**src/rtl/cdb_pkg.sv**
```systemverilog
`default_nettype none
// ============================================================================
// Module   : cdb_pkg
// Purpose  : Shared definitions for the CDB transmit arbiter: bus field
//            layout, source-bit encoding, arbiter state encoding and the
//            destination-register decoder.
// Revision : 1.0 - initial release
// ============================================================================
package cdb_pkg;

    // Packed CDB word layout: {dest_onehot[2:0], pos[1:0], src, data[9:0]}
    localparam int CDB_W        = 16;
    localparam int CDB_DATA_LSB = 0;
    localparam int CDB_DATA_W   = 10;
    localparam int CDB_SRC_BIT  = 10;
    localparam int CDB_POS_LSB  = 11;
    localparam int CDB_POS_W    = 2;
    localparam int CDB_DEST_LSB = 13;
    localparam int CDB_DEST_W   = 3;

    localparam logic CDB_SRC_ALU = 1'b1;
    localparam logic CDB_SRC_LS  = 1'b0;

    // State records which kind of word was driven on the bus this cycle.
    typedef enum logic [1:0] {
        S_IDLE    = 2'd0,
        S_ALU     = 2'd1,
        S_LS_ADDR = 2'd2,
        S_LS_DATA = 2'd3
    } cdb_state_t;

    typedef struct packed {
        logic                  illegal;
        logic [CDB_DEST_W-1:0] onehot;
    } dest_dec_t;

    // R0 maps to the MSB of the dest field; encodings 3..7 are illegal.
    function automatic dest_dec_t dest_to_onehot(input logic [2:0] dest);
        dest_dec_t d;
        d.illegal = 1'b0;
        d.onehot  = '0;
        case (dest)
            3'd0:    d.onehot = 3'b100;
            3'd1:    d.onehot = 3'b010;
            3'd2:    d.onehot = 3'b001;
            default: d.illegal = 1'b1;
        endcase
        return d;
    endfunction

endpackage
`default_nettype wire

```
**src/rtl/cdb_fifo.sv**
```systemverilog
`default_nettype none
// ============================================================================
// Module   : cdb_fifo
// Purpose  : Small synchronous FIFO buffering one CDB producer.
// Ports    : clock, reset (async active-low), push, pop, din,
//            full, empty, head (combinational view of the oldest entry).
//            Push is refused when full even if a pop happens in the same
//            cycle; pop on empty is ignored.
// Revision : 1.0 - initial release
// ============================================================================
module cdb_fifo #(
    parameter int WIDTH = 8,
    parameter int DEPTH = 2
) (
    input  logic             clock,
    input  logic             reset,
    input  logic             push,
    input  logic             pop,
    input  logic [WIDTH-1:0] din,
    output logic             full,
    output logic             empty,
    output logic [WIDTH-1:0] head
);

    localparam int c_PTR_W = $clog2(DEPTH);
    localparam int c_CNT_W = $clog2(DEPTH) + 1;

    logic [WIDTH-1:0]   r_mem [DEPTH];
    logic [c_PTR_W-1:0] r_wr_ptr;
    logic [c_PTR_W-1:0] r_rd_ptr;
    logic [c_CNT_W-1:0] r_count;
    logic               w_push;
    logic               w_pop;

    assign full   = (r_count == c_CNT_W'(DEPTH));
    assign empty  = (r_count == '0);
    assign w_push = push & ~full;
    assign w_pop  = pop & ~empty;
    assign head   = r_mem[r_rd_ptr];

    // Storage needs no reset: entries are only read while counted valid.
    always_ff @(posedge clock) begin
        if (w_push) begin
            r_mem[r_wr_ptr] <= din;
        end
    end

    // DEPTH is a power of two, so the pointers wrap naturally.
    always_ff @(posedge clock or negedge reset) begin
        if (!reset) begin
            r_wr_ptr <= '0;
            r_rd_ptr <= '0;
            r_count  <= '0;
        end else begin
            if (w_push) begin
                r_wr_ptr <= r_wr_ptr + c_PTR_W'(1);
            end
            if (w_pop) begin
                r_rd_ptr <= r_rd_ptr + c_PTR_W'(1);
            end
            case ({w_push, w_pop})
                2'b10:   r_count <= r_count + c_CNT_W'(1);
                2'b01:   r_count <= r_count - c_CNT_W'(1);
                default: r_count <= r_count;
            endcase
        end
    end

endmodule
`default_nettype wire

```
**src/rtl/cdb_arbiter.sv**
```systemverilog
`default_nettype none
// ============================================================================
// Module   : cdb_arbiter
// Purpose  : Transmit end of the Common Data Bus. Buffers ALU and load/store
//            results in per-producer FIFOs, arbitrates round-robin (with LS
//            address/data pair completion) and drives one registered 16-bit
//            CDB word per cycle, all-zero when idle.
// Ports    : clock, reset (async active-low)
//            alu_valid/alu_ready/alu_dest/alu_pos/alu_data   - ALU producer
//            ls_valid/ls_ready/ls_dest/ls_pos/ls_data/ls_last - LS producer
//            cdb      - packed bus word, 0 = no event
//            err_dest - pulse: word with illegal dest dropped
//            err_beat - pulse: LS beat-order violation
// Config   : define CDB_BEAT_CHECK_EN to build the LS beat-order checker;
//            otherwise err_beat is tied low.
// Revision : 1.0 - initial release
// ============================================================================
module cdb_arbiter
    import cdb_pkg::*;
#(
    parameter int DATA_W     = CDB_DATA_W,
    parameter int POS_W      = CDB_POS_W,
    parameter int FIFO_DEPTH = 2
) (
    input  logic              clock,
    input  logic              reset,
    input  logic              alu_valid,
    output logic              alu_ready,
    input  logic [2:0]        alu_dest,
    input  logic [POS_W-1:0]  alu_pos,
    input  logic [DATA_W-1:0] alu_data,
    input  logic              ls_valid,
    output logic              ls_ready,
    input  logic [2:0]        ls_dest,
    input  logic [POS_W-1:0]  ls_pos,
    input  logic [DATA_W-1:0] ls_data,
    input  logic              ls_last,
    output logic [CDB_W-1:0]  cdb,
    output logic              err_dest,
    output logic              err_beat
);

    localparam int c_ALU_W = 3 + POS_W + DATA_W;
    localparam int c_LS_W  = c_ALU_W + 1;

    logic                w_alu_full, w_alu_empty, w_alu_push, w_alu_pop;
    logic                w_ls_full,  w_ls_empty,  w_ls_push,  w_ls_pop;
    logic [c_ALU_W-1:0]  w_alu_head;
    logic [c_LS_W-1:0]   w_ls_head;
    dest_dec_t           w_alu_dec, w_ls_dec;
    logic                w_ls_head_last;

    cdb_state_t          r_state, w_state_nxt;
    logic [CDB_W-1:0]    r_cdb, w_cdb_nxt;
    logic                r_err_dest, w_err_dest_nxt;
    logic                r_rr_alu, w_rr_alu_nxt;   // 1 = ALU preferred on tie

    assign alu_ready  = ~w_alu_full;
    assign ls_ready   = ~w_ls_full;
    assign w_alu_push = alu_valid & ~w_alu_full;
    assign w_ls_push  = ls_valid & ~w_ls_full;

    cdb_fifo #(.WIDTH(c_ALU_W), .DEPTH(FIFO_DEPTH)) u_alu_fifo (
        .clock (clock),
        .reset (reset),
        .push  (w_alu_push),
        .pop   (w_alu_pop),
        .din   ({alu_dest, alu_pos, alu_data}),
        .full  (w_alu_full),
        .empty (w_alu_empty),
        .head  (w_alu_head)
    );

    cdb_fifo #(.WIDTH(c_LS_W), .DEPTH(FIFO_DEPTH)) u_ls_fifo (
        .clock (clock),
        .reset (reset),
        .push  (w_ls_push),
        .pop   (w_ls_pop),
        .din   ({ls_last, ls_dest, ls_pos, ls_data}),
        .full  (w_ls_full),
        .empty (w_ls_empty),
        .head  (w_ls_head)
    );

    assign w_alu_dec      = dest_to_onehot(w_alu_head[DATA_W+POS_W +: 3]);
    assign w_ls_dec       = dest_to_onehot(w_ls_head[DATA_W+POS_W +: 3]);
    assign w_ls_head_last = w_ls_head[c_LS_W-1];

    always_ff @(posedge clock or negedge reset) begin
        if (!reset) begin
            r_state    <= S_IDLE;
            r_cdb      <= '0;
            r_err_dest <= 1'b0;
            r_rr_alu   <= 1'b1;
        end else begin
            r_state    <= w_state_nxt;
            r_cdb      <= w_cdb_nxt;
            r_err_dest <= w_err_dest_nxt;
            r_rr_alu   <= w_rr_alu_nxt;
        end
    end

    always_comb begin
        w_state_nxt    = S_IDLE;
        w_cdb_nxt      = '0;
        w_err_dest_nxt = 1'b0;
        w_rr_alu_nxt   = r_rr_alu;
        w_alu_pop      = 1'b0;
        w_ls_pop       = 1'b0;

        // Pair completion: the data beat right after an address beat wins.
        if (r_state == S_LS_ADDR && !w_ls_empty && w_ls_head_last) begin
            w_ls_pop = 1'b1;
        end else if (!w_alu_empty && !w_ls_empty) begin
            w_alu_pop = r_rr_alu;
            w_ls_pop  = ~r_rr_alu;
        end else begin
            w_alu_pop = ~w_alu_empty;
            w_ls_pop  = ~w_ls_empty;
        end

        if (w_alu_pop) begin
            w_rr_alu_nxt = 1'b0;
            if (w_alu_dec.illegal) begin
                w_err_dest_nxt = 1'b1;
            end else begin
                w_state_nxt = S_ALU;
                w_cdb_nxt[CDB_DEST_LSB +: CDB_DEST_W] = w_alu_dec.onehot;
                w_cdb_nxt[CDB_POS_LSB +: POS_W]       = w_alu_head[DATA_W +: POS_W];
                w_cdb_nxt[CDB_SRC_BIT]                = CDB_SRC_ALU;
                w_cdb_nxt[CDB_DATA_LSB +: DATA_W]     = w_alu_head[DATA_W-1:0];
            end
        end else if (w_ls_pop) begin
            w_rr_alu_nxt = 1'b1;
            if (w_ls_dec.illegal) begin
                w_err_dest_nxt = 1'b1;
            end else begin
                w_state_nxt = w_ls_head_last ? S_LS_DATA : S_LS_ADDR;
                w_cdb_nxt[CDB_DEST_LSB +: CDB_DEST_W] = w_ls_dec.onehot;
                w_cdb_nxt[CDB_POS_LSB +: POS_W]       = w_ls_head[DATA_W +: POS_W];
                w_cdb_nxt[CDB_SRC_BIT]                = CDB_SRC_LS;
                w_cdb_nxt[CDB_DATA_LSB +: DATA_W]     = w_ls_head[DATA_W-1:0];
            end
        end
    end

    assign cdb      = r_cdb;
    assign err_dest = r_err_dest;

`ifdef CDB_BEAT_CHECK_EN
    // LS beats must alternate address (last=0) / data (last=1). A wrong
    // beat is flagged but still enqueued.
    logic r_exp_last;
    logic r_err_beat;

    always_ff @(posedge clock or negedge reset) begin
        if (!reset) begin
            r_exp_last <= 1'b0;
            r_err_beat <= 1'b0;
        end else begin
            r_err_beat <= w_ls_push && (ls_last != r_exp_last);
            if (w_ls_push) begin
                r_exp_last <= ~r_exp_last;
            end
        end
    end

    assign err_beat = r_err_beat;
`else
    assign err_beat = 1'b0;
`endif

endmodule
`default_nettype wire

```
**config.mk**
```make
export PLATFORM = asap7
export DESIGN_NAME = cdb_arbiter
export DESIGN_NICKNAME = d
export VERILOG_FILES = /design/src/rtl/cdb_pkg.sv /design/src/rtl/cdb_fifo.sv /design/src/rtl/cdb_arbiter.sv
export SDC_FILE = /design/constraint.sdc
export NUM_CORES = 1
export LEC_CHECK = 0
export BUFFER_PORTS_ARGS = -buffer_cell BUFx2_ASAP7_75t_R
export CORE_MARGIN = 1
export CORE_UTILIZATION = 43
export CORNER = TC
export CTS_BUF_LIST = BUFx4_ASAP7_75t_R BUFx8_ASAP7_75t_R BUFx16f_ASAP7_75t_R
export DETAILED_ROUTE_END_ITERATION = 16
export PLACE_DENSITY = 0.63
export RECOVER_POWER = 100
export REMOVE_ABC_BUFFERS = 1
export SLEW_MARGIN = 20
export SYNTH_ARGS = -nofsm -noshare
export SYNTH_HDL_FRONTEND = slang
export SYNTH_HIERARCHICAL = 1
export SYNTH_MINIMUM_KEEP_SIZE = 0
export SYNTH_SLANG_ARGS = --single-unit
```
**constraint.sdc**
```tcl
# times in ps, capacitances in fF
create_clock -name clock -period 877 [get_ports clock]
set_input_delay 87.7 -clock clock [delete_from_list [all_inputs] [get_ports clock]]
set_output_delay 87.7 -clock clock [all_outputs]
set_load 1 [all_outputs]
```
==> out/metrics.yaml <==
status: "complete, no violations"
via_per_inst: 6.16
hold_path_class: "input pin to asynchronous set/reset pin"
internal-power_uw: 403
place_hpwl_um: 698
wl_m2_um: 410
ant_nets: 0
highest_layer: "M5"
max_freq_mhz: 2710
pwr-share-comb_pct: 48.1
yosys_warnings: 34
m4_wirelength_um: 61
mostFrequentLayoutCells: "INVx1, OA21x2, NAND2x1, DFFHQNx1, BUFx2"
yosysTopAreaCell: "DFFHQNx1"
ys_types: 30
core_area_um2: 137
clkPwrFrac_pct: 10.7
finClkSkew_ps: 4.67
relSlewSlack_pct: 49.3
setup_viol: 0
wl_m3_um: 467
die_x_um: 13.8
fin_crit_sh_pct: 42.0
finalWirelength_um: 983
rsz0062_at_grt: "false"
numCtsBuffers: 9
drt_iter0_markers: 86
grt_max_degree: 34
cts.path.max_buffers: 2
area_delta_synth_final_pct: 10.5
peakVddDrop_v: 0.00255
arrival_ps: 417
io_buffers: 53
synth_top_area_share_pct: 29.9
hold_violations: 0
required_ps: 925
ys_ff_latch: 90
first_pass_iters: 2
avgRoutedWirePerCell_um: 1.63
drv_cap: 0
cp-start-kind: "flip-flop"
die-height_um: 13.8
slew_violations: 0
rows: 43
ctsResizeCount: 0
cts.sinks: 90
swShare_pct: 35.5
postCtsSetupBuffers: 0
gp_congestion: 0.519
io_pins: 55
avgSynthCellArea_um2: 0.136
ys_top_cells_by_area: "DFFHQNx1, DFFASRHQNx1, OA21x2, NAND2x1, INVx1"
dieArea_um2: 192
grt_overflow_total: 0
hold_buffers: 0
cts_tree: "built"
path_class: "flip-flop to flip-flop"
p_leak_uw: 0.0479
root_buffer: "BUFx4"
insertion_delay_ps: 65
synthCells: 444
cp_max_fo: 33
start_util_pct: 44.2
fin_crit_ps: 369
tns_ps: 0
tightest_slew_ps: 162
clkSlewWorstSetupHoldPaths_ps: 26
final_nets: 547
post-route-drc-count: 0
ys_seq_area_share_pct: 47.5
worstSetupEndpointType: "flip-flop"
syn_area_um2: 60.4
grt_pass1_vias: 3527
htreeDepth: 3
final_common_cell: "INVx1"
placedCellCount: 585
p_seq_share_pct: 41.2
stdcell_count: 603
vias: 3715
switchingPower_uw: 221
grt_first_pass_wirelength_um: 1620
drive_gt1_share_pct: 38.1
powerDensity_mw_per_mm2: 9360
diodes: 0
grt_usage_pct: 6.55
## power by group through the flow
stage	Clock [µW]	Sequential, µW	Combinational, µW
global placement	0	268	291
CTS	68.3	263	295
finish	67.0	257	300
floorplan	0	269	249
global route	72.0	261	318
detailed placement	0	268	294
## per-layer routing
| metal | vias up | GRT usage (%) |
|---|---|---|
| M7 | - | 0 |
| M6 | 0 | 0 |
| M5 | 0 | 3.15 |
| M4 | 39 | 1.95 |
| M3 | 159 | 12.5 |
| M2 | 1992 | 14.8 |
| M1 | 1525 | - |
## cell families after synthesis
kind of cell,after synthesis,synth area share [%]
and+or+nand+nor,119,17.4
DFF,90,47.5
xor gates and xnor gates,4,1.06
AOI/OAI and AO/OA,132,23.5
other,4,0.290
buffers and inverters,95,10.2
## Yosys cell counts
cell type,n
BUFx12f,3
AND3x1,4
TIELOx1,1
OA31x2,1
BUFx3,3
AO211x2,2
XOR2x2,4
AND4x1,1
OAI21x1,2
AO21x1,11
OA211x2,5
OR2x2,5
BUFx2,9
AND2x2,11
NOR2x1,33
OR3x1,2
DFFASRHQNx1,28
TIEHIx1,3
AO31x2,1
AO22x2,1
BUFx6f,9
DFFHQNx1,62
INVx1,68
AND2x4,1
NAND2x1,62
AO21x2,29
INVx3,1
OA21x2,64
INVx2,2
AO32x1,16
## final cells by class
cell class                 instances  area (µm²)
tie                               29        1.27
clock inverter                     4       0.248
multi-input combinational        255        25.3
sequential                        90        28.7
tap                               86        2.51
clock buffer                      12        1.30
timing repair buffer              56        4.23
inverter                          71        3.15
fill                             731        70.0
## per-stage QoR
stage	instance area [µm²]	util, %	hold slack [ps]	setup WS, ps	total power, µW
3_5_place_dp	64.9	47.5	65.4	531	561
5_1_grt	66.7	48.8	36.6	492	651
2_1_floorplan	58.5	-	61.0	489	518
4_1_cts	66.5	48.6	39.6	531	626
3_3_place_gp	64.9	47.5	65.6	539	558
6_report	66.7	48.8	37.9	508	624
## path summary, 6_finish.rpt
path	slack, ps	depth (start not counted)	to	start
max	508	9	u_alu_fifo/r_rd_ptr	u_ls_fifo/r_rd_ptr
max in group asynchronous	771	1	r_rr_alu	reset
min reg2reg	65	2	u_ls_fifo/r_mem[1][9]	u_ls_fifo/r_mem[1][9]
min	38	1	u_ls_fifo/r_wr_ptr	reset
min in group clock	43	2	u_ls_fifo/r_mem[1][14]	ls_dest[2]
max reg2reg	508	9	u_alu_fifo/r_rd_ptr	u_ls_fifo/r_rd_ptr
## flip-flops by register name, indices dropped and copies added (netlist names)
signal / cells
cdb: 16
err_dest: 1
r_rr_alu: 1
r_state: 2
u_alu_fifo/r_count: 2
u_alu_fifo/r_mem: 30
u_alu_fifo/r_rd_ptr: 1
u_alu_fifo/r_wr_ptr: 1
u_ls_fifo/r_count: 2
u_ls_fifo/r_mem: 32
u_ls_fifo/r_rd_ptr: 1
u_ls_fifo/r_wr_ptr: 1
## worst max-delay path: stages (launching register included)
cell         delay [ps]
DFFASRHQNx1          57
BUFx2                71
NAND2x1              18
OA21x2               25
INVx1                12
OA31x2               30
OA21x2               45
INVx1                27
OR2x2                29
XOR2x2               32
Power figures use the tool's default switching activity.
